This run uses the IHP SG13G2 PDK with a modified .lib file. The gates' delay, capacitance and power values were changed, so the results differ from those of the original IHP SG13G2. The other PDK files (.lef, .gds, wire RC) are unchanged.

### config.mk
export PLATFORM = ihp-sg13g2
export DESIGN_NAME = hazard_ctrl_unit
export DESIGN_NICKNAME = d
export VERILOG_FILES = /design/src/rtl/pipe_pkg.sv /design/src/rtl/hazard_fwd_sel.sv /design/src/rtl/hazard_ctrl_unit.sv
export SDC_FILE = /design/constraint.sdc
export NUM_CORES = 1
export LEC_CHECK = 0
export BUFFER_PORTS_ARGS = -buffer_cell sg13g2_buf_2
export CORE_AREA = 25 25 94 103
export CTS_BUF_LIST = sg13g2_buf_8
export DETAILED_ROUTE_END_ITERATION = 12
export DIE_AREA = 0 0 119 128
export LIB_FILES = /design/modified/sg13g2_stdcell_typ_1p20V_25C.lib
export PLACE_DENSITY = 0.78
export RECOVER_POWER = 50
export REMOVE_ABC_BUFFERS = 1
export SYNTH_ARGS = -nofsm -noshare
export SYNTH_HDL_FRONTEND = slang
export SYNTH_SLANG_ARGS = --single-unit
### constraint.sdc
create_clock -name clk -period 2.7 [get_ports clk]
set_input_delay 0.81 -clock clk [delete_from_list [all_inputs] [get_ports clk]]
set_output_delay 0.81 -clock clk [all_outputs]
set_load 0.01 [all_outputs]
### src/rtl/pipe_pkg.sv
// pipe_pkg
//   Shared types for the pipeline hazard controller: FSM state encoding,
//   forwarding-select codes, the shadow-pipeline entry and a match helper.
//   Shadow entries carry a fixed-width rd field (SHADOW_RD_W). Narrower
//   register addresses are zero-extended into it, so REG_AW must not exceed
//   SHADOW_RD_W.
package pipe_pkg;

  localparam int SHADOW_RD_W = 8;

  typedef enum logic [1:0] {
    ST_RUN      = 2'd0,
    ST_FLUSH    = 2'd1,
    ST_MEM_WAIT = 2'd2
  } hcu_state_e;

  localparam logic [1:0] FWD_RF  = 2'd0;
  localparam logic [1:0] FWD_EX  = 2'd1;
  localparam logic [1:0] FWD_MEM = 2'd2;
  localparam logic [1:0] FWD_WB  = 2'd3;

  typedef struct packed {
    logic                   valid;
    logic [SHADOW_RD_W-1:0] rd;
    logic                   regwr;
    logic                   memrd;
  } shadow_entry_t;

  localparam shadow_entry_t SHADOW_EMPTY = {$bits(shadow_entry_t){1'b0}};

  // True when a used, non-zero source names the destination of a valid entry.
  function automatic logic src_hit(input shadow_entry_t          e,
                                   input logic [SHADOW_RD_W-1:0] src,
                                   input logic                   used);
    return used && (src != {SHADOW_RD_W{1'b0}}) && e.valid && (e.rd == src);
  endfunction

endpackage

### src/rtl/hazard_fwd_sel.sv
// hazard_fwd_sel
//   Forwarding-source selector for one source operand.
//   Ports:
//     src       - source register address from ID
//     src_used  - the instruction actually reads src
//     ex_entry / mem_entry / wb_entry - shadow pipeline entries
//     fwd       - 0=regfile, 1=EX, 2=MEM, 3=WB
module hazard_fwd_sel
  import pipe_pkg::*;
#(
  parameter int REG_AW = 3
) (
  input  logic [REG_AW-1:0] src,
  input  logic              src_used,
  input  shadow_entry_t     ex_entry,
  input  shadow_entry_t     mem_entry,
  input  shadow_entry_t     wb_entry,
  output logic [1:0]        fwd
);

  logic [SHADOW_RD_W-1:0] src_ext_s;

  assign src_ext_s = SHADOW_RD_W'(src);

  // Youngest register-writing producer wins; x0 and unused sources read the regfile.
  always_comb begin
    fwd = FWD_RF;
    if (src_hit(ex_entry, src_ext_s, src_used) && ex_entry.regwr) begin
      fwd = FWD_EX;
    end else if (src_hit(mem_entry, src_ext_s, src_used) && mem_entry.regwr) begin
      fwd = FWD_MEM;
    end else if (src_hit(wb_entry, src_ext_s, src_used) && wb_entry.regwr) begin
      fwd = FWD_WB;
    end else begin
      fwd = FWD_RF;
    end
  end

endmodule

### src/rtl/hazard_ctrl_unit.sv
// hazard_ctrl_unit
//   Pipeline hazard controller: tracks EX/MEM/WB in a shadow pipeline,
//   selects forwarding paths, stalls on load-use, flushes after taken
//   branches and freezes the pipe while data memory is busy.
//   Ports:
//     clk, rst_n                 - clock, asynchronous active-low reset
//     id_valid                   - ID holds a real instruction
//     id_rs1/id_rs2, *_used      - ID sources and whether they are read
//     id_rd, id_regwr, id_memrd  - ID destination, writes-reg, is-load
//     br_taken                   - PC redirect resolved in ID this cycle
//     mem_busy                   - data memory not ready
//     fwd_a/fwd_b                - forwarding select per operand
//     stall_if_id, bubble_ex     - hold PC+IF/ID, inject NOP into ID/EX
//     flush_if_id                - kill IF/ID contents
//     freeze                     - hold every pipeline register
//     mem_timeout                - sticky memory-wait timeout
//   Control outputs are combinational: they must act in the same cycle as
//   the br_taken / mem_busy / hazard condition that causes them.
module hazard_ctrl_unit
  import pipe_pkg::*;
#(
  parameter int REG_AW       = 3,
  parameter int LOAD_LAT     = 1,
  parameter int FLUSH_CYCLES = 1,
  parameter int MEM_TMO      = 15
) (
  input  logic              clk,
  input  logic              rst_n,
  input  logic              id_valid,
  input  logic [REG_AW-1:0] id_rs1,
  input  logic [REG_AW-1:0] id_rs2,
  input  logic              id_rs1_used,
  input  logic              id_rs2_used,
  input  logic [REG_AW-1:0] id_rd,
  input  logic              id_regwr,
  input  logic              id_memrd,
  input  logic              br_taken,
  input  logic              mem_busy,
  output logic [1:0]        fwd_a,
  output logic [1:0]        fwd_b,
  output logic              stall_if_id,
  output logic              bubble_ex,
  output logic              flush_if_id,
  output logic              freeze,
  output logic              mem_timeout
);

  localparam int               WAIT_W       = $clog2(MEM_TMO + 1);
  localparam logic [1:0]       FLUSH_RELOAD = 2'(FLUSH_CYCLES - 1);
  localparam logic [WAIT_W-1:0] WAIT_LAST   = WAIT_W'(MEM_TMO - 1);
  localparam logic [WAIT_W-1:0] WAIT_MAX    = WAIT_W'(MEM_TMO);

  shadow_entry_t     ex_r, mem_r, wb_r;
  shadow_entry_t     id_entry_s;
  hcu_state_e        state_r, saved_state_r;
  hcu_state_e        eff_state_s, next_state_s, next_saved_s;
  logic [1:0]        flush_cnt_r, next_cnt_s;
  logic [WAIT_W-1:0] wait_cnt_r;
  logic              mem_timeout_r;

  logic [SHADOW_RD_W-1:0] rs1_ext_s, rs2_ext_s;
  logic              lu_ex_s, lu_mem_s, lu_wb_s, load_use_s;
  logic [1:0]        fwd_a_s, fwd_b_s;
  logic              freeze_s, flush_s, stall_s, bubble_s;

  assign rs1_ext_s  = SHADOW_RD_W'(id_rs1);
  assign rs2_ext_s  = SHADOW_RD_W'(id_rs2);
  assign id_entry_s = '{valid: id_valid, rd: SHADOW_RD_W'(id_rd),
                        regwr: id_regwr, memrd: id_memrd};

  hazard_fwd_sel #(.REG_AW(REG_AW)) u_fwd_a (
    .src      (id_rs1),
    .src_used (id_rs1_used),
    .ex_entry (ex_r),
    .mem_entry(mem_r),
    .wb_entry (wb_r),
    .fwd      (fwd_a_s)
  );

  hazard_fwd_sel #(.REG_AW(REG_AW)) u_fwd_b (
    .src      (id_rs2),
    .src_used (id_rs2_used),
    .ex_entry (ex_r),
    .mem_entry(mem_r),
    .wb_entry (wb_r),
    .fwd      (fwd_b_s)
  );

  // A load only blocks its consumer while it sits in the first LOAD_LAT stages.
  assign lu_ex_s  = ex_r.memrd  && (src_hit(ex_r,  rs1_ext_s, id_rs1_used) ||
                                    src_hit(ex_r,  rs2_ext_s, id_rs2_used));
  assign lu_mem_s = mem_r.memrd && (src_hit(mem_r, rs1_ext_s, id_rs1_used) ||
                                    src_hit(mem_r, rs2_ext_s, id_rs2_used));
  assign lu_wb_s  = wb_r.memrd  && (src_hit(wb_r,  rs1_ext_s, id_rs1_used) ||
                                    src_hit(wb_r,  rs2_ext_s, id_rs2_used));
  assign load_use_s = id_valid && (lu_ex_s ||
                                   ((LOAD_LAT >= 2) && lu_mem_s) ||
                                   ((LOAD_LAT >= 3) && lu_wb_s));

  // While waiting on memory, act as the interrupted state once mem_busy drops,
  // so the return costs no extra cycle.
  always_comb begin
    if (state_r == ST_MEM_WAIT) begin
      eff_state_s = saved_state_r;
    end else begin
      eff_state_s = state_r;
    end
  end

  // Next-state and control decode; priority mem_busy > br_taken > load-use.
  always_comb begin
    next_state_s = state_r;
    next_saved_s = saved_state_r;
    next_cnt_s   = flush_cnt_r;
    freeze_s     = 1'b0;
    flush_s      = 1'b0;
    stall_s      = 1'b0;
    bubble_s     = 1'b0;
    if (mem_busy) begin
      // Flush count is simply held, which preserves it across the wait.
      freeze_s     = 1'b1;
      next_state_s = ST_MEM_WAIT;
      next_saved_s = eff_state_s;
    end else begin
      case (eff_state_s)
        ST_RUN: begin
          if (br_taken) begin
            flush_s  = 1'b1;
            bubble_s = 1'b1;
            if (FLUSH_CYCLES > 1) begin
              next_state_s = ST_FLUSH;
              next_cnt_s   = FLUSH_RELOAD;
            end else begin
              next_state_s = ST_RUN;
              next_cnt_s   = 2'd0;
            end
          end else if (load_use_s) begin
            stall_s      = 1'b1;
            bubble_s     = 1'b1;
            next_state_s = ST_RUN;
          end else begin
            next_state_s = ST_RUN;
          end
        end
        ST_FLUSH: begin
          flush_s  = 1'b1;
          bubble_s = 1'b1;
          if (br_taken) begin
            next_state_s = ST_FLUSH;
            next_cnt_s   = FLUSH_RELOAD;
          end else if (flush_cnt_r <= 2'd1) begin
            // Count reaches zero: this was the last bubble.
            next_state_s = ST_RUN;
            next_cnt_s   = 2'd0;
          end else begin
            next_state_s = ST_FLUSH;
            next_cnt_s   = flush_cnt_r - 2'd1;
          end
        end
        default: begin
          next_state_s = ST_RUN;
          next_cnt_s   = 2'd0;
        end
      endcase
    end
  end

  // FSM state, flush counter and return-state register.
  always_ff @(posedge clk or negedge rst_n) begin
    if (!rst_n) begin
      state_r       <= ST_RUN;
      saved_state_r <= ST_RUN;
      flush_cnt_r   <= 2'd0;
    end else begin
      state_r       <= next_state_s;
      saved_state_r <= next_saved_s;
      flush_cnt_r   <= next_cnt_s;
    end
  end

  // Counts consecutive mem_busy cycles; the timeout flag is sticky until reset.
  always_ff @(posedge clk or negedge rst_n) begin
    if (!rst_n) begin
      wait_cnt_r    <= {WAIT_W{1'b0}};
      mem_timeout_r <= 1'b0;
    end else if (mem_busy) begin
      if (wait_cnt_r != WAIT_MAX) begin
        wait_cnt_r <= wait_cnt_r + WAIT_W'(1);
      end
      if (wait_cnt_r == WAIT_LAST) begin
        mem_timeout_r <= 1'b1;
      end
    end else begin
      wait_cnt_r <= {WAIT_W{1'b0}};
    end
  end

  // Shadow pipeline mirrors the datapath: shifts unless frozen.
  always_ff @(posedge clk or negedge rst_n) begin
    if (!rst_n) begin
      ex_r  <= SHADOW_EMPTY;
      mem_r <= SHADOW_EMPTY;
      wb_r  <= SHADOW_EMPTY;
    end else if (!freeze_s) begin
      wb_r  <= mem_r;
      mem_r <= ex_r;
      if (bubble_s || !id_valid) begin
        ex_r <= SHADOW_EMPTY;
      end else begin
        ex_r <= id_entry_s;
      end
    end
  end

  // Outputs are forced low during reset; mem_busy leaves only freeze active.
  assign freeze      = rst_n & freeze_s;
  assign flush_if_id = rst_n & flush_s;
  assign stall_if_id = rst_n & stall_s;
  assign bubble_ex   = rst_n & bubble_s;
  assign mem_timeout = rst_n & mem_timeout_r;
  assign fwd_a       = (rst_n && !mem_busy) ? fwd_a_s : FWD_RF;
  assign fwd_b       = (rst_n && !mem_busy) ? fwd_b_s : FWD_RF;

endmodule

### ihp-sg13g2_excerpts/config.mk
# From ihp-sg13g2/config.mk (excerpt)
# A value set with ?= is a default, which the design's own settings replace.
export DONT_USE_CELLS += \
sg13g2_lgcp_1 \
sg13g2_sighold \
sg13g2_slgcp_1 \
sg13g2_dfrbp_2
export CORE_MARGIN ?= 17.5
export PLACE_DENSITY ?= 0.65
export MIN_ROUTING_LAYER    ?= Metal2
export MAX_ROUTING_LAYER    ?= Metal5
### ihp-sg13g2_excerpts/tech.lef
# From ihp-sg13g2/lef/sg13g2_tech.lef (excerpt)
LAYER Metal2
  TYPE ROUTING ;
  DIRECTION VERTICAL ;
  PITCH 0.48 ;
  WIDTH 0.20 ;
END Metal2
LAYER Metal3
  TYPE ROUTING ;
  DIRECTION HORIZONTAL ;
  PITCH 0.42 ;
  WIDTH 0.20 ;
END Metal3
LAYER Metal4
  TYPE ROUTING ;
  DIRECTION VERTICAL ;
  PITCH 0.48 ;
  WIDTH 0.20 ;
END Metal4
LAYER Metal5
  TYPE ROUTING ;
  DIRECTION HORIZONTAL ;
  PITCH 0.42 ;
  WIDTH 0.20 ;
END Metal5
# From ihp-sg13g2/lef/sg13g2_stdcell.lef (excerpt)
SITE CoreSite
  CLASS CORE ;
  SIZE 0.48 BY 3.78 ;
END CoreSite
### ihp-sg13g2_excerpts/setRC.tcl
# From ihp-sg13g2/setRC.tcl (excerpt)
# kohm/um and pF/um, for estimates until the routed wires are extracted.
set_layer_rc -layer Metal2 -resistance 2.53519E-03 -capacitance 1.69121E-04
set_layer_rc -layer Metal3 -resistance 1.54329E-03 -capacitance 1.82832E-04
set_layer_rc -layer Metal4 -resistance 6.31424E-04 -capacitance 1.66454E-04
set_layer_rc -layer Metal5 -resistance 6.84051E-04 -capacitance 8.57431E-05
set_wire_rc -signal -resistance 2.07259E-03 -capacitance 1.73072E-04
set_wire_rc -clock -resistance 2.48603E-03 -capacitance 1.44812E-04
### ihp-sg13g2_excerpts/modified/cells.lib
/* modified .lib (not the original values) */
/* An excerpt, not the whole library; the values are the modified ones that the flow read. Cells:
   for some kinds of gate, the type with the most instances after synthesis of the first run. It
   also covers part of the worst setup path after synthesis of the first run. Delay tables are given
   for some arcs of that path, cut to the rows and columns near its slews and loads. Of an arc's
   conditions, only those that set its delay on the path are kept. The other tables are samples, cut
   to their first index points. Other cells, attributes and tables are omitted. */
/* /design/modified/sg13g2_stdcell_typ_1p20V_25C.lib (modified) */
library (sg13g2_stdcell_typ_1p20V_25C) {
  delay_model : table_lookup;
  capacitive_load_unit (1,pf);
  leakage_power_unit : "1pW";
  time_unit : "1ns";
  voltage_unit : "1V";
  nom_voltage : 1.2;
  power_lut_template (POWER_7x7ds1) {
    variable_1 : input_transition_time;
    variable_2 : total_output_net_capacitance;
  }
  lu_table_template (TIMING_DELAY_7x7ds1) {
    variable_1 : input_net_transition;
    variable_2 : total_output_net_capacitance;
  }
  power_lut_template (passive_POWER_7x1ds1) {
    variable_1 : input_transition_time;
  }
  cell (sg13g2_a21oi_1) {
    area : 9.072;
    cell_leakage_power : 85.8578;
    pin (Y) {
      direction : "output";
      function : "!((A1*A2)+B1)";
      timing () {
        related_pin : "A1";
        timing_sense : negative_unate;
        timing_type : combinational;
        cell_rise (TIMING_DELAY_7x7ds1) {
          index_1 ("0.0186, 0.0966, 0.174");
          index_2 ("0.001, 0.0234, 0.039");
          values ( \
            "0.0431574, 0.164407, 0.247237", \
            "0.066836, 0.194269, 0.277489", \
            "0.0797977, 0.219376, 0.303655" \
          );
        }
      }
    }
    pin (A1) {
      direction : "input";
      capacitance : 0.00295364;
    }
    pin (A2) {
      direction : "input";
      capacitance : 0.0029885;
    }
    pin (B1) {
      direction : "input";
      capacitance : 0.00282072;
    }
  }
  cell (sg13g2_and2_1) {
    area : 9.072;
    cell_leakage_power : 148.619;
    pin (X) {
      direction : "output";
      function : "(A*B)";
      timing () {
        related_pin : "A";
        timing_sense : positive_unate;
        timing_type : combinational;
        cell_rise (TIMING_DELAY_7x7ds1) {
          index_1 ("0.0186, 0.0966, 0.174");
          index_2 ("0.001, 0.0234, 0.039");
          values ( \
            "0.0815459, 0.166151, 0.219906", \
            "0.121139, 0.206941, 0.260603", \
            "0.147122, 0.23394, 0.287879" \
          );
        }
      }
    }
    pin (A) {
      direction : "input";
      capacitance : 0.00239001;
    }
    pin (B) {
      direction : "input";
      capacitance : 0.00238395;
    }
  }
  cell (sg13g2_buf_1) {
    area : 7.2576;
    cell_leakage_power : 91.5631;
    pin (X) {
      direction : "output";
      function : "A";
    }
    pin (A) {
      direction : "input";
      capacitance : 0.00201442;
    }
  }
  cell (sg13g2_buf_4) {
    area : 14.5152;
    pin (X) {
      direction : "output";
      function : "A";
      timing () {
        related_pin : "A";
        timing_sense : positive_unate;
        timing_type : combinational;
        cell_rise (TIMING_DELAY_7x7ds1) {
          index_1 ("0.0186, 0.0966");
          index_2 ("0.001, 0.0936");
          values ( \
            "0.0637764, 0.131825", \
            "0.101306, 0.170419" \
          );
        }
      }
    }
    pin (A) {
      direction : "input";
      capacitance : 0.00329491;
    }
  }
  cell (sg13g2_dfrbpq_1) {
    area : 48.9888;
    cell_leakage_power : 418.623;
    pin (Q) {
      direction : "output";
      function : "IQ";
      timing () {
        related_pin : "CLK";
        timing_sense : non_unate;
        timing_type : rising_edge;
        cell_rise (TIMING_DELAY_7x7ds1) {
          index_1 ("0.0186, 0.0966");
          index_2 ("0.001, 0.0234, 0.039");
          values ( \
            "0.221963, 0.31461, 0.376118", \
            "0.275314, 0.368777, 0.43045" \
          );
        }
      }
    }
    pin (CLK) {
      direction : "input";
      capacitance : 0.00227114;
      internal_power () {
        rise_power (passive_POWER_7x1ds1) {
          index_1 ("0.0186, 0.0966, 0.174");
          values ( \
            "0.013698, 0.013219, 0.0132518" \
          );
        }
      }
    }
    pin (D) {
      direction : "input";
      capacitance : 0.00116409;
    }
    pin (RESET_B) {
      direction : "input";
      capacitance : 0.00417106;
    }
    ff (IQ,IQN) {
      clear : "RESET_B'";
      clocked_on : "CLK";
      next_state : "D";
    }
  }
  cell (sg13g2_inv_1) {
    area : 5.4432;
    cell_leakage_power : 72.4537;
    pin (Y) {
      direction : "output";
      function : "!(A)";
      timing () {
        related_pin : "A";
        timing_sense : negative_unate;
        timing_type : combinational;
        cell_rise (TIMING_DELAY_7x7ds1) {
          index_1 ("0.0186, 0.0966, 0.174");
          index_2 ("0.001, 0.0234, 0.039");
          values ( \
            "0.0195365, 0.0806521, 0.12173", \
            "0.0378417, 0.12101, 0.163725", \
            "0.0469863, 0.152978, 0.200675" \
          );
        }
      }
    }
    pin (A) {
      direction : "input";
      capacitance : 0.00232263;
    }
  }
  cell (sg13g2_mux2_1) {
    area : 18.144;
    cell_leakage_power : 231.559;
    pin (X) {
      direction : "output";
      function : "(!S*A0)+(S*A1)";
      timing () {
        related_pin : "A0";
        timing_sense : positive_unate;
        timing_type : combinational;
        cell_rise (TIMING_DELAY_7x7ds1) {
          index_1 ("0.0186, 0.0966");
          index_2 ("0.001, 0.0234, 0.039");
          values ( \
            "0.109645, 0.207655, 0.269261", \
            "0.158932, 0.257404, 0.319144" \
          );
        }
      }
      internal_power () {
        related_pin : "S";
        rise_power (POWER_7x7ds1) {
          index_1 ("0.0186, 0.0966, 0.174");
          index_2 ("0.001, 0.0234, 0.039");
          values ( \
            "0.0154305, 0.0160775, 0.0161243", \
            "0.0152752, 0.0158894, 0.0159887", \
            "0.0152222, 0.015716, 0.0158208" \
          );
        }
      }
    }
    pin (A0) {
      direction : "input";
      capacitance : 0.00319763;
    }
    pin (A1) {
      direction : "input";
      capacitance : 0.0033173;
    }
    pin (S) {
      direction : "input";
      capacitance : 0.00580786;
    }
  }
  cell (sg13g2_nand2_1) {
    area : 7.2576;
    cell_leakage_power : 67.4338;
    pin (Y) {
      direction : "output";
      function : "!(A*B)";
    }
    pin (A) {
      direction : "input";
      capacitance : 0.00236646;
    }
    pin (B) {
      direction : "input";
      capacitance : 0.00244206;
    }
  }
  cell (sg13g2_nand3b_1) {
    area : 12.7008;
    pin (Y) {
      direction : "output";
      function : "!(!A_N*B*C)";
      timing () {
        related_pin : "A_N";
        timing_sense : positive_unate;
        timing_type : combinational;
        cell_rise (TIMING_DELAY_7x7ds1) {
          index_1 ("0.0186, 0.0966");
          index_2 ("0.001, 0.0234");
          values ( \
            "0.0779692, 0.16969", \
            "0.125453, 0.218072" \
          );
        }
      }
    }
    pin (A_N) {
      direction : "input";
      capacitance : 0.0018225;
    }
    pin (B) {
      direction : "input";
      capacitance : 0.00243793;
    }
    pin (C) {
      direction : "input";
      capacitance : 0.00245167;
    }
  }
  cell (sg13g2_nand4_1) {
    area : 10.8864;
    pin (Y) {
      direction : "output";
      function : "!(A*B*C*D)";
      timing () {
        related_pin : "D";
        timing_sense : negative_unate;
        timing_type : combinational;
        cell_fall (TIMING_DELAY_7x7ds1) {
          index_1 ("0.0186, 0.0966");
          index_2 ("0.001, 0.0234, 0.039");
          values ( \
            "0.117798, 0.370464, 0.544483", \
            "0.154487, 0.411779, 0.586311" \
          );
        }
      }
    }
    pin (A) {
      direction : "input";
      capacitance : 0.00235424;
    }
    pin (B) {
      direction : "input";
      capacitance : 0.00246848;
    }
    pin (C) {
      direction : "input";
      capacitance : 0.00248384;
    }
    pin (D) {
      direction : "input";
      capacitance : 0.00245946;
    }
  }
  cell (sg13g2_nor2_1) {
    area : 7.2576;
    cell_leakage_power : 50.5833;
    pin (Y) {
      direction : "output";
      function : "!(A+B)";
    }
    pin (A) {
      direction : "input";
      capacitance : 0.00340556;
    }
    pin (B) {
      direction : "input";
      capacitance : 0.00326935;
    }
  }
  cell (sg13g2_nor2b_2) {
    area : 12.7008;
    pin (Y) {
      direction : "output";
      function : "!(A+!B_N)";
      timing () {
        related_pin : "B_N";
        timing_sense : positive_unate;
        timing_type : combinational;
        cell_rise (TIMING_DELAY_7x7ds1) {
          index_1 ("0.0186, 0.0966");
          index_2 ("0.001, 0.0468, 0.078");
          values ( \
            "0.0966255, 0.263198, 0.373649", \
            "0.143398, 0.310116, 0.420918" \
          );
        }
      }
    }
    pin (A) {
      direction : "input";
      capacitance : 0.00635225;
    }
    pin (B_N) {
      direction : "input";
      capacitance : 0.00300213;
    }
  }
  cell (sg13g2_o21ai_1) {
    area : 9.072;
    cell_leakage_power : 153.234;
    pin (Y) {
      direction : "output";
      function : "!((A1+A2)*B1)";
      timing () {
        related_pin : "A1";
        timing_sense : negative_unate;
        timing_type : combinational;
        cell_rise (TIMING_DELAY_7x7ds1) {
          index_1 ("0.0186, 0.0966");
          index_2 ("0.001, 0.0234, 0.039");
          values ( \
            "0.0782046, 0.261644, 0.387251", \
            "0.111558, 0.299557, 0.425496" \
          );
        }
      }
    }
    pin (A1) {
      direction : "input";
      capacitance : 0.00289953;
    }
    pin (A2) {
      direction : "input";
      capacitance : 0.00287292;
    }
    pin (B1) {
      direction : "input";
      capacitance : 0.00276028;
    }
  }
  cell (sg13g2_or2_1) {
    area : 9.072;
    cell_leakage_power : 73.5328;
    pin (X) {
      direction : "output";
      function : "(A+B)";
      timing () {
        related_pin : "A";
        timing_sense : positive_unate;
        timing_type : combinational;
        cell_rise (TIMING_DELAY_7x7ds1) {
          index_1 ("0.0186, 0.0966, 0.174");
          index_2 ("0.001, 0.0234");
          values ( \
            "0.0755314, 0.163937", \
            "0.125331, 0.214438", \
            "0.157446, 0.247718" \
          );
        }
      }
    }
    pin (A) {
      direction : "input";
      capacitance : 0.00222187;
    }
    pin (B) {
      direction : "input";
      capacitance : 0.00206741;
    }
  }
  cell (sg13g2_xnor2_1) {
    area : 14.5152;
    cell_leakage_power : 132.442;
    pin (Y) {
      direction : "output";
      function : "!(A^B)";
      timing () {
        related_pin : "A";
        timing_sense : positive_unate;
        timing_type : combinational;
        when : "B";
        cell_rise (TIMING_DELAY_7x7ds1) {
          index_1 ("0.0186, 0.0966, 0.174");
          index_2 ("0.001, 0.0234, 0.039");
          values ( \
            "0.0707371, 0.136676, 0.178637", \
            "0.100793, 0.167687, 0.209855", \
            "0.121352, 0.189324, 0.231654" \
          );
        }
      }
      internal_power () {
        related_pin : "B";
        rise_power (POWER_7x7ds1) {
          index_1 ("0.0186, 0.0966, 0.174");
          index_2 ("0.001, 0.0234, 0.039");
          values ( \
            "0.0116138, 0.0115655, 0.011302", \
            "0.0111215, 0.0113517, 0.0112957", \
            "0.0111297, 0.011372, 0.0112917" \
          );
        }
      }
    }
    pin (A) {
      direction : "input";
      capacitance : 0.00528448;
    }
    pin (B) {
      direction : "input";
      capacitance : 0.00478301;
    }
  }
}
# results with the modified .lib
The excerpt's cells in the synthesized netlist of the first run
Cells by type: dfrbpq_1 (count 27, area 1322.7 um^2); o21ai_1 (count 12, area 108.9 um^2); nor2_1 (count 12, area 87.1 um^2); mux2_1 (count 11, area 199.6 um^2); and2_1 (count 11, area 99.8 um^2); nand2_1 (count 11, area 79.8 um^2); a21oi_1 (count 10, area 90.7 um^2); xnor2_1 (count 8, area 116.1 um^2); inv_1 (count 7, area 38.1 um^2); or2_1 (count 5, area 45.4 um^2); buf_1 (count 3, area 21.8 um^2); buf_4 (count 1, area 14.5 um^2); nand3b_1 (count 1, area 12.7 um^2); nor2b_2 (count 1, area 12.7 um^2); nand4_1 (count 1, area 10.9 um^2); types not in the excerpt (12) (count 43, area 473.3 um^2); all cells (count 164, area 2734.1 um^2).

Worst setup path after synthesis of the first run, arc by arc
OpenSTA, ideal clock, no wires.

Path type: input to output. Arrival at the input port: 0.8100 ns.

Arcs: xnor2_1 (timing arc A to Y, transitions rise to rise, input transition 0.0000 ns, load 0.0026 pF, arc delay 0.0681 ns, arrival at the output 0.8781 ns); nand4_1 (timing arc D to Y, transitions rise to fall, input transition 0.0644 ns, load 0.0069 pF, arc delay 0.2061 ns, arrival at the output 1.0842 ns); nor3_1 (timing arc A to Y, transitions fall to rise, input transition 0.1656 ns, load 0.0018 pF, arc delay 0.1525 ns, arrival at the output 1.2367 ns); nand3b_1 (timing arc A_N to Y, transitions rise to rise, input transition 0.0906 ns, load 0.0034 pF, arc delay 0.1318 ns, arrival at the output 1.3686 ns); buf_4 (timing arc A to X, transitions rise to rise, input transition 0.0675 ns, load 0.0209 pF, arc delay 0.1021 ns, arrival at the output 1.4706 ns); nor2b_2 (timing arc B_N to Y, transitions rise to rise, input transition 0.0358 ns, load 0.0100 pF, arc delay 0.1397 ns, arrival at the output 1.6103 ns).

Data arrival time: 1.6103 ns. Data required time: 1.8900 ns. Setup slack: 0.2797 ns.

# results with the modified .lib
==> reports/qor.txt, run 1 <==
RUN STATUS
---------------------------------------------------------------------------------
Run status                                                           finished clean

FINAL LAYOUT
---------------------------------------------------------------------------------
Fraction of layout instances using a drive strength above 1                 15.3%
Final Cell Area                                                        3130 sq um
Nets                                                                          222
Area overhead of the layout relative to synthesis                           14.6%
Antenna Diode Count                                                             0
Post-layout utilization of the core                                         60.8%

TIMING
---------------------------------------------------------------------------------
Count of endpoints failing setup in the final report                            0
Total negative slack                                                         0 ns
Achievable clock frequency                                                386 MHz
Transition time at the pin with the least slew margin                    0.257 ns
Relative max-transition margin                                              89.7%
Final hold violation count                                                      0
Total count of max-transition violations in the final report                    0
Max-fanout violation count                                                      0
Min Tclk post-route                                                       2.59 ns
Post-route clock skew                                                  0.00216 ns
Share of the cycle needed by the critical path after routing                96.0%

CTS
---------------------------------------------------------------------------------
Post-CTS Hold Buffers                                                           0
Clock tree from TritonCTS                                                   built
Number of clock buffers inserted by TritonCTS                                   5
Number of buffers on the longest clock path                                     2
Count of H-tree levels built during CTS                                         2
Clock root cell                                                      sg13g2_buf_8
Clock latency of the later-clocked register in the worst-skew pair        0.12 ns
# resized after CTS                                                             0
Reg clk slew, reported paths                                              0.02 ns
Number of sinks on the clock net                                               27

DETAILED ROUTING
---------------------------------------------------------------------------------
Top layer reached by signal wires                                          Metal4
Via count of the routed design                                               1304
Final wirelength                                                          5300 um
Drt first-iter violations                                                     167
Ratio of routed vias to standard cells                                       6.42
Number of optimization iterations in the first detailed-route pass              4
Routed Metal3 length                                                      2350 um
Number of antenna-violating nets in the routed design                           0
WL Metal4                                                                  115 um
Wire length on Metal2                                                     2830 um
Detailed-route DRC error count                                                  0
Routed WL per cell                                                        26.1 um

DIE
---------------------------------------------------------------------------------
Count of pins on the block boundary                                            27
Starting utilization of the core area                                       53.1%
Floorplan row count                                                            20
Floorplan Core Area                                                    5150 sq um
Die Wd                                                                     119 um
Die H                                                                      128 um
Die footprint                                                         15200 sq um
Tap Cells                                                                       0

SETUP PATH
---------------------------------------------------------------------------------
Reg2Reg Launch Point                                                      ex_r[4]
Crit Path Class                                                            in2out
Capturing element type of the critical path                            output pin
Type of element launching the critical path                             input pin
Destination of the worst register-to-register timing path                 ex_r[2]
Critical path required time                                               1.89 ns
Top fanout value on the critical path                                           4
Worst setup startpoint                                                  id_rs2[2]
Worst setup path endpoint                                               bubble_ex
Register-to-register path setup slack                                     1.24 ns
Crit path DAT                                                             1.78 ns
Reg2reg path depth                                                              7

GLOBAL ROUTING
---------------------------------------------------------------------------------
Via count of the first global-routing pass                                   1387
Total global routing track utilization                                      5.14%
Largest net degree at the start of global routing                               9
Number of antenna violations at the first check in global routing               0
GRT Residual Overflow                                                           0
First-pass GRT wire length                                                8620 um

PLACEMENT
---------------------------------------------------------------------------------
Placer Congestion                                                           0.513
Placement-stage cell area                                              3000 sq um
Detailed placer's ending HPWL                                             4260 um
Buffers on Ports                                                               26

POWER
---------------------------------------------------------------------------------
Final Power                                                               1080 uW
Maximum ir drop on the vdd rail                                         0.00285 V
Power density normalized to cell area                                 345 nW/um^2
Leakage power total                                                      0.167 uW

FLOW RUN
---------------------------------------------------------------------------------
MaxCap Viol Count                                                               0

SYNTH
---------------------------------------------------------------------------------
Sequential cell area fraction in the yosys report                           48.4%
Post-synthesis register bit count                                              27
Mean instance size in the synthesized netlist                          16.7 sq um
Warnings from Yosys                                                             1
Number of unique standard cell types used by synthesis                         27
Gate Count Post-Synth                                                         164
Netlist area before placement                                          2730 sq um

MIN PATH
---------------------------------------------------------------------------------
Class of the tightest hold or removal check                               reg2reg

[cell type report]
| cell class | instances | area (sq um) |
|---|---|---|
| Sequential cell | 27 | 1320 |
| Timing Repair Buffer | 38 | 321 |
| Clock buffer | 5 | 118 |
| Multi-Input combinational cell | 125 | 1330 |
| Clock inverter | 1 | 5.44 |
| Inverter | 7 | 38.1 |
| Fill cell | 278 | 2020 |
[through the flow]
step	std cells	setup WS (ns)	hold slack [ns]
after floorplan	159	0.248	0.355
after global placement	196	0.0538	0.378
after detailed placement	196	0.0619	0.405
after CTS	202	0.0535	0.415
after global routing	203	-0.00153	0.433
final	203	0.108	0.418
[worst max-delay path, cell delays in order]
cell and delay (ns):
sg13g2_buf_2 0.07, sg13g2_xnor2_1 0.09, sg13g2_nand4_1 0.17, sg13g2_buf_1 0.11
sg13g2_nor3_1 0.13, sg13g2_nand3b_1 0.15, sg13g2_nor2b_2 0.15, sg13g2_buf_2 0.09
[synthesized netlist by cell type]
cell             instances  area, sq um
sg13g2_xnor2_1           8          116
sg13g2_o21ai_1          12          109
sg13g2_a21o_1            1         12.7
sg13g2_inv_1             7         38.1
sg13g2_a21oi_1          10         90.7
sg13g2_nor2b_2           1         12.7
sg13g2_and2_1           11         99.8
sg13g2_nor2b_1           4         36.3
sg13g2_nand3_1           5         45.4
sg13g2_a22oi_1           6         65.1
sg13g2_dfrbpq_1         27         1320
sg13g2_and4_1            1         14.5
sg13g2_or2_1             5         45.4
sg13g2_a221oi_1          1         14.5
sg13g2_mux2_1           11          200
sg13g2_nand2_1          11         79.8
sg13g2_xor2_1            8          116
sg13g2_buf_4             1         14.5
sg13g2_nor2_1           12         87.1
sg13g2_nor4_1            5         54.4
sg13g2_nand3b_1          1         12.7
sg13g2_nor3_1            8         72.6
sg13g2_nand2b_1          2         18.1
sg13g2_buf_1             3         21.8
sg13g2_nand4_1           1         10.9
sg13g2_buf_2             1         9.07
sg13g2_or4_1             1         14.5
[routing by layer]
| layer | vias to the layer above | global-route usage, % |
|---|---|---|
| Metal1 | 669 | - |
| Metal3 | 23 | 7.64 |
| Metal2 | 612 | 13.6 |
| Metal4 | 0 | 0.0948 |
| Metal5 | - | 0 |
[cell usage in the layout, fill, tap and decap left out, types with 6 or more instances in the layout]
master           netlist  routed
sg13g2_o21ai_1        12      12
sg13g2_a21oi_1        10      10
sg13g2_buf_2           1      25
sg13g2_buf_1           3      13
sg13g2_a22oi_1         6       6
sg13g2_nand2_1        11      11
sg13g2_xor2_1          8       8
sg13g2_nor3_1          8       8
sg13g2_and2_1         11      11
sg13g2_mux2_1         11      11
sg13g2_xnor2_1         8       8
sg13g2_dfrbpq_1       27      27
sg13g2_nor2_1         12      12
sg13g2_inv_1           7       8
[how the worst min path moves through the flow]
stage	slack [ns]	start	endpoint	depth (start not counted)
after floorplan	0.36	flush_cnt_r[1]	flush_cnt_r[1]	2
after global placement	0.38	flush_cnt_r[1]	flush_cnt_r[1]	2
after detailed placement	0.40	flush_cnt_r[1]	flush_cnt_r[1]	2
after CTS	0.41	flush_cnt_r[1]	flush_cnt_r[1]	2
after global routing	0.43	flush_cnt_r[1]	flush_cnt_r[1]	2
final	0.42	flush_cnt_r[1]	flush_cnt_r[1]	2
[flip-flops by register name, summed over array words and instances (netlist names)]
name / cells
wb_r: 5
wait_cnt_r: 4
flush_cnt_r: 2
mem_timeout_r: 1
mem_r: 5
saved_state_r: 2
ex_r: 6
state_r: 2
[logic make-up (layout without fill, tap and decap cells)]
family          after synthesis  count (layout)  share of synthesized area, %
xor+xnor                     16              16                          8.49
flops                        27              27                          48.4
simple gates                 68              68                          22.1
mux                          11              11                          7.30
compound gates               30              30                          10.7
buf+inv                      12              51                          3.05
[timing repair]
item | 4_1_cts | 5_1_grt
hold endpoints to repair | 0 | 0
setup endpoints to repair | 0 | 4
setup buffers | 0 | 1
[where the power goes]
| part | switching, uW | internal (uW) | total [uW] |
|---|---|---|---|
| clock | 79.8 | 154 | 234 |
| sequential | 21.2 | 720 | 741 |
| combinational | 44.5 | 62.3 | 107 |
Note: power is estimated with default switching activity, not from simulation.
==> inputs of run 2 (changes only) <==
--- a/config.mk
+++ b/config.mk
@@ -6,10 +6,10 @@
 export NUM_CORES = 1
 export LEC_CHECK = 0
 export BUFFER_PORTS_ARGS = -buffer_cell sg13g2_buf_2
-export CORE_AREA = 25 25 94 103
+export CORE_AREA = 25 25 97 100
 export CTS_BUF_LIST = sg13g2_buf_8
 export DETAILED_ROUTE_END_ITERATION = 12
-export DIE_AREA = 0 0 119 128
+export DIE_AREA = 0 0 122 125
 export LIB_FILES = /design/modified/sg13g2_stdcell_typ_1p20V_25C.lib
 export PLACE_DENSITY = 0.78
 export RECOVER_POWER = 50
# results with the modified .lib
==> run 2 against run 1 <==
  * Flip-flop and latch count unchanged
  * Final cell count up 0.49%
  * Critical path depth unchanged
  * Non-clock buffer count up 1
  * Fmax down 0.16%
  * Die area up 0.12%
  * Combinational power about the same
  * Count of clock-buffer cells in the layout unchanged
  * First-iteration DRC count down 42%
  * Via count down 2.5%
  * Global-route usage up 0.17 points
  * Critical endpoint unchanged
  * Highest routed layer unchanged
==> reports/qor.txt, run 2 (synthesized netlist as in run 1, its figures left out) <==
POWER
--------------------------------------------------------------------------------------
Sequential power share                                                           68.1%   -0.4 points
Leakage power total                                                           0.158 uW   -5.1%
Internal portion of total power                                                 937 uW   about the same
Power density normalized to cell area                                      344 nW/um^2   -0.49%
Switching power                                                                 149 uW   +2.7%
Combinational Power Share                                                        10.0%   about the same
Maximum ir drop on the vdd rail                                              0.00223 V   -22%
Switching share of total power                                                   13.8%   +0.31 points
Fraction of power consumed by the clock network                                  21.9%   +0.3 points

CTS
--------------------------------------------------------------------------------------
Clock tree from TritonCTS                                                        built
Reg clk slew, reported paths                                                   0.02 ns   about the same
Count of H-tree levels built during CTS                                              2   unchanged
Number of sinks on the clock net                                                    27   unchanged
Post-CTS Hold Buffers                                                                0   unchanged
Number of buffers on the longest clock path                                          2   unchanged
Clock root cell                                                           sg13g2_buf_8
Number of clock buffers inserted by TritonCTS                                        5   unchanged
Clock latency of the later-clocked register in the worst-skew pair             0.13 ns   about the same

DIE
--------------------------------------------------------------------------------------
Tap Cells                                                                            0   unchanged
Starting utilization of the core area                                            53.2%   +0.17 points
Die Wd                                                                          122 um   +2.5%
Count of pins on the block boundary                                                 27   unchanged
Die footprint                                                              15300 sq um   +0.12%
Floorplan Core Area                                                         5140 sq um   -0.32%
Floorplan row count                                                                 19   -5.0%
Die H                                                                           125 um   -2.3%

PLACEMENT
--------------------------------------------------------------------------------------
Placer Congestion                                                                0.495   -3.6%
Post-placement cell count                                                          197   +0.51%
Buffers on Ports                                                                    26   unchanged
Detailed placer's ending HPWL                                                  4280 um   +0.28%

SETUP PATH
--------------------------------------------------------------------------------------
Top fanout value on the critical path                                                4   unchanged
Library cell contributing the largest single delay on the critical path   sg13g2_nand4_1
Crit Path Class                                                                 in2out
Longest individual stage delay on the worst path                               0.17 ns   about the same
Crit path DAT                                                                  1.79 ns   about the same
Critical path cell sequence                                               buf_2 -> xnor2_1 -> nand4_1 -> buf_1 -> nor3_1 -> nand3b_1 -> nor2b_2 -> buf_2
Critical path required time                                                    1.89 ns   about the same
Most numerous cell on the critical path                                   sg13g2_buf_2
Capturing element type of the critical path                                 output pin
Type of element launching the critical path                                  input pin

GLOBAL ROUTING
--------------------------------------------------------------------------------------
Total global routing track utilization                                           5.31%   +0.17 points
Number of antenna violations at the first check in global routing                    0   unchanged
Via count of the first global-routing pass                                        1360   -1.9%
Largest net degree at the start of global routing                                    9   unchanged
First-pass GRT wire length                                                     8900 um   +3.3%
GRT Residual Overflow                                                                0   unchanged

FINAL LAYOUT
--------------------------------------------------------------------------------------
Number of cells in the finished layout apart from fillers                          204   +0.49%
Number of fill cells in the layout                                                 276   -0.72%
Largest Register                                                                  ex_r
Largest registers ranked by flip-flop count                               ex_r x6, mem_r x5, wb_r x5
Antenna Diode Count                                                                  0   unchanged
Area occupied by multi-input gates                                          1350 sq um   +1.6%
Leading cell type in the layout, fill and taps excluded                   sg13g2_dfrbpq_1
Sequential cell area                                                        1320 sq um   unchanged
Commonest cells after routing, fill and taps aside                        sg13g2_dfrbpq_1, sg13g2_buf_2, sg13g2_buf_1
Nets                                                                               223   +0.45%
Flip-flop count of the largest register, all copies and words added                  6   unchanged
Fraction of layout instances using a drive strength above 1                      15.7%   +0.42 points
Area overhead of the layout relative to synthesis                                15.6%

DETAILED ROUTING
--------------------------------------------------------------------------------------
Detailed-route DRC error count                                                       0   unchanged
Via count of the routed design                                                    1272   -2.5%
Final wirelength                                                               5330 um   +0.70%
Routed WL per cell                                                             26.1 um   +0.21%
Number of optimization iterations in the first detailed-route pass                   4   unchanged
Number of antenna-violating nets in the routed design                                0   unchanged
Ratio of routed vias to standard cells                                            6.24   -2.9%
Drt first-iter violations                                                           97   -42%

TIMING
--------------------------------------------------------------------------------------
Transition time at the pin with the least slew margin                         0.291 ns   +0.0337 ns
Unrepaired setup endpoints after global routing                                  false
Achievable clock frequency                                                     385 MHz   -0.16%
Final hold violation count                                                           0   unchanged
Post-route clock skew                                                       0.00176 ns   -0.000404 ns
Share of the cycle needed by the critical path after routing                     96.1%   +0.15 points
Count of endpoints failing setup in the final report                                 0   unchanged
Relative max-transition margin                                                   88.4%   -1.3 points
Total negative slack                                                              0 ns   unchanged
Min Tclk post-route                                                            2.60 ns   +0.00414 ns
Total count of max-transition violations in the final report                         0   unchanged
Max-fanout violation count                                                           0   unchanged

MIN PATH
--------------------------------------------------------------------------------------
Class of the tightest hold or removal check                                    reg2reg

FLOW RUN
--------------------------------------------------------------------------------------
MaxCap Viol Count                                                                    0   unchanged

RUN STATUS
--------------------------------------------------------------------------------------
Run status                                                                finished clean

==> run 2: through the flow <==
step | total power, uW | utilization, % | setup slack [ns] | cell area [sq um] | hold WS [ns]
after floorplan | 807 | - | 0.248 | 2690 | 0.355
after global placement | 846 | 58.6 | 0.0792 | 3010 | 0.371
after detailed placement | 851 | 58.6 | 0.0799 | 3010 | 0.382
after CTS | 1090 | 61.0 | 0.0643 | 3140 | 0.394
after global routing | 1120 | 61.5 | 0.00835 | 3160 | 0.412
final | 1090 | 61.5 | 0.104 | 3160 | 0.387
==> run 2: power groups by stage <==
stage / logic, uW / registers [uW] / clock network, uW
finish: 108 / 740 / 238
global route: 119 / 743 / 259
CTS: 106 / 740 / 242
detailed placement: 106 / 745 / 0
global placement: 102 / 744 / 0
floorplan: 68.4 / 739 / 0
==> run 2: worst max-delay path: cells and delay by family <==
family	cells	cell delay, ns
XOR/XNOR	1	0.09
buffers and inverters	3	0.27
AND/OR/NAND/NOR	4	0.62
==> run 2: path summary, 6_finish.rpt <==
kind / start / end / slack [ns] / cells after the start
setup / recovery: id_rs2[0] / bubble_ex / 0.10 / 8
hold / removal: flush_cnt_r[1] / flush_cnt_r[1] / 0.39 / 2
setup reg to reg: ex_r[2] / ex_r[0] / 1.26 / 7
hold reg to reg: flush_cnt_r[1] / flush_cnt_r[1] / 0.39 / 2
max in group asynchronous: rst_n / wb_r[3] / 1.36 / 3
min in group asynchronous: rst_n / flush_cnt_r[0] / 1.09 / 2
==> run 2: final cells by class <==
| type | count | share of cell area, % |
|---|---|---|
| Timing Repair Buffer | 39 | 10.3 |
| Sequential cell | 27 | 41.8 |
| Inverter | 7 | 1.21 |
| Multi-Input combinational cell | 125 | 42.7 |
| Clock buffer | 5 | 3.73 |
| Clock inverter | 1 | 0.172 |
==> run 2: per-layer routing <==
| metal | up-vias | global-route usage [%] | routed length (um) |
|---|---|---|---|
| Metal4 | 0 | 0 | 79 |
| Metal5 | - | 0 | 0 |
| Metal2 | 582 | 13.2 | 2870 |
| Metal3 | 18 | 8.49 | 2380 |
| Metal1 | 672 | - | - |
==> run 2: what timing repair did <==
item / CTS / global route
setup buffers: 0 / 1
resized for setup: 0 / 2
endpoints found under the setup margin: 0 / 4
==> inputs of run 3 (changes only) <==
--- a/config.mk
+++ b/config.mk
@@ -14,6 +14,7 @@
 export PLACE_DENSITY = 0.78
 export RECOVER_POWER = 50
 export REMOVE_ABC_BUFFERS = 1
+export SETUP_SLACK_MARGIN = 0.4
 export SYNTH_ARGS = -nofsm -noshare
 export SYNTH_HDL_FRONTEND = slang
 export SYNTH_SLANG_ARGS = --single-unit
# results with the modified .lib
==> run 3 against run 2 <==
  * Critical path depth unchanged
  * Global-route usage increased by 0.18 points
  * Final cell count increased by 3.4%
  * Flip-flop and latch count unchanged
  * First-iteration DRC count increased by 3.1%
  * Final area increased by 8.2%
  * Worst setup slack improved by 0.078 ns
  * Highest routed layer unchanged
  * Count of clock-buffer cells in the layout unchanged
  * Die area unchanged
  * Power increased by 1.6%
==> reports/qor.txt, run 3 (synthesized netlist as in run 1, its figures left out) <==
RUN STATUS
----------------------------------------------------------------------------------
Run status                                                            finished clean

DIE
----------------------------------------------------------------------------------
Die Wd                                                                      122 um   unchanged
Floorplan Core Area                                                     5140 sq um   unchanged
Floorplan row count                                                             19   unchanged
Tap Cells                                                                        0   unchanged
Count of pins on the block boundary                                             27   unchanged
Starting utilization of the core area                                        53.2%   unchanged
Die footprint                                                          15300 sq um   unchanged
Die H                                                                       125 um   unchanged

DETAILED ROUTING
----------------------------------------------------------------------------------
Number of optimization iterations in the first detailed-route pass               4   unchanged
Routed WL per cell                                                         26.3 um   +0.49%
Number of antenna-violating nets in the routed design                            0   unchanged
Detailed-route DRC error count                                                   0   unchanged
Ratio of routed vias to standard cells                                        6.17   -1.1%
Final wirelength                                                           5540 um   +3.9%
Drt first-iter violations                                                      100   +3.1%
Via count of the routed design                                                1301   +2.3%

SETUP PATH
----------------------------------------------------------------------------------
Reg2Reg Launch Point                                                  saved_state_r[0]
Worst setup startpoint                                                   id_rs1[2]
Capturing element type of the critical path                             output pin
Type of element launching the critical path                              input pin
Crit path DAT                                                              1.71 ns   -0.08 ns
Critical path required time                                                1.89 ns   about the same
Top fanout value on the critical path                                            5   +1
Crit Path Class                                                             in2out

GLOBAL ROUTING
----------------------------------------------------------------------------------
Number of antenna violations at the first check in global routing                0   unchanged
Total global routing track utilization                                       5.48%   +0.18 points
Via count of the first global-routing pass                                    1392   +2.4%
GRT Residual Overflow                                                            0   unchanged
First-pass GRT wire length                                                 9140 um   +2.7%
Largest net degree at the start of global routing                                9   unchanged

FINAL LAYOUT
----------------------------------------------------------------------------------
Antenna Diode Count                                                              0   unchanged
Largest registers ranked by flip-flop count                           ex_r x6, mem_r x5, wb_r x5
Final Cell Area                                                         3420 sq um   +8.2%
Area overhead of the layout relative to synthesis                            25.1%
Leading cell type in the layout, fill and taps excluded               sg13g2_dfrbpq_1
Fraction of layout instances using a drive strength above 1                  20.4%   +4.7 points
Commonest cells after routing, fill and taps aside                    sg13g2_dfrbpq_1, sg13g2_buf_2, sg13g2_buf_1
Nets                                                                           230   +3.1%
Flip-flop count of the largest register, all copies and words added              6   unchanged
Largest Register                                                              ex_r
Number of fill cells in the layout                                             242   -12%

TIMING
----------------------------------------------------------------------------------
Final hold violation count                                                       0   unchanged
Unrepaired setup endpoints after global routing                               true
Total negative slack                                                          0 ns   unchanged
Total count of max-transition violations in the final report                     0   unchanged
Share of the cycle needed by the critical path after routing                 93.2%   -2.9 points
Count of endpoints failing setup in the final report                             0   unchanged
Transition time at the pin with the least slew margin                     0.223 ns   -0.0682 ns
Max-fanout violation count                                                       0   unchanged
Relative max-transition margin                                               91.1%   +2.7 points
Achievable clock frequency                                                 397 MHz   +3.1%
Min Tclk post-route                                                        2.52 ns   -0.0784 ns
Post-route clock skew                                                   0.00228 ns   +0.000520 ns

PLACEMENT
----------------------------------------------------------------------------------
Placement-stage cell area                                               3010 sq um   unchanged
Placer Congestion                                                            0.495   unchanged
Buffers on Ports                                                                26   unchanged
Detailed placer's ending HPWL                                              4280 um   unchanged

POWER
----------------------------------------------------------------------------------
Power density normalized to cell area                                  323 nW/um^2   -6.1%
Internal portion of total power                                             951 uW   +1.5%
Switching power                                                             153 uW   +2.5%
Sequential power share                                                       67.0%   -1.1 points
Final Power                                                                1100 uW   +1.6%
Leakage power total                                                       0.148 uW   -6.8%
Switching share of total power                                               13.9%   +0.12 points
Maximum ir drop on the vdd rail                                          0.00220 V   -1.1%
Fraction of power consumed by the clock network                              21.7%   -0.2 points
Combinational Power Share                                                    11.3%   +1.3 points

CTS
----------------------------------------------------------------------------------
Clock tree from TritonCTS                                                    built
Reg clk slew, reported paths                                               0.02 ns   about the same
Number of buffers on the longest clock path                                      2   unchanged
Count of H-tree levels built during CTS                                          2   unchanged
Number of clock buffers inserted by TritonCTS                                    5   unchanged
Clock root cell                                                       sg13g2_buf_8
Post-CTS Hold Buffers                                                            0   unchanged
Number of sinks on the clock net                                                27   unchanged
Clock latency of the later-clocked register in the worst-skew pair         0.13 ns   about the same

MIN PATH
----------------------------------------------------------------------------------
Hold path startpoint                                                  flush_cnt_r[1]
Class of the tightest hold or removal check                                reg2reg

FLOW RUN
----------------------------------------------------------------------------------
MaxCap Viol Count                                                                0   unchanged

run 3: layer usage:
layer   wire length, um  track usage (%)
Metal5                0                0
Metal3             2380             8.37
Metal4              155                0
Metal2             3000             14.1
run 3: repair_timing:
action / CTS / global route
resized for setup: 20 / 5
setup endpoints to repair: 7 / 7
pin swaps: 18 / 9
setup buffers: 6 / 2
run 3: cell type report:
type / instances / area, sq um / area share, %
sequential: 27 / 1320 / 38.7
timing repair buffer: 46 / 541 / 15.8
clock inverter: 1 / 5.44 / 0.159
multi-input combinational: 125 / 1400 / 40.8
clock buffer: 5 / 118 / 3.45
inverter: 7 / 38.1 / 1.11
run 3: final timing paths:
path	endpoint	slack, ns	depth (start not counted)
min in group asynchronous	flush_cnt_r[0]	1.09	2
max	fwd_a[0]	0.18	8
max in group asynchronous	wb_r[3]	1.35	3
min reg2reg	flush_cnt_r[1]	0.39	2
min	flush_cnt_r[1]	0.39	2
max reg2reg	ex_r[3]	1.30	5
run 3: stage by stage:
| step | setup slack (ns) | hold WS (ns) | std cells | util (%) |
|---|---|---|---|---|
| 5_1_grt | 0.0942 | 0.412 | 211 | 66.6 |
| 6_report | 0.182 | 0.389 | 211 | 66.6 |
| 4_1_cts | 0.196 | 0.394 | 209 | 66.0 |
| 2_1_floorplan | 0.248 | 0.355 | 159 | - |
| 3_3_place_gp | 0.0792 | 0.371 | 197 | 58.6 |
| 3_5_place_dp | 0.0799 | 0.382 | 197 | 58.6 |
run 3: worst max-delay path, stage by stage:
cell             delay [ns]
sg13g2_buf_8           0.05
sg13g2_nor3_1          0.05
sg13g2_nand2b_1        0.16
sg13g2_buf_1           0.09
sg13g2_nor4_2          0.21
sg13g2_a22oi_1         0.10
sg13g2_nor2_1          0.13
sg13g2_buf_2           0.10
run 3: power groups by stage:
stage,logic [uW],clock network [uW],registers (uW)
detailed placement,106,0,745
CTS,123,242,740
finish,125,239,740
global placement,102,0,744
global route,136,259,743
floorplan,68.4,0,739
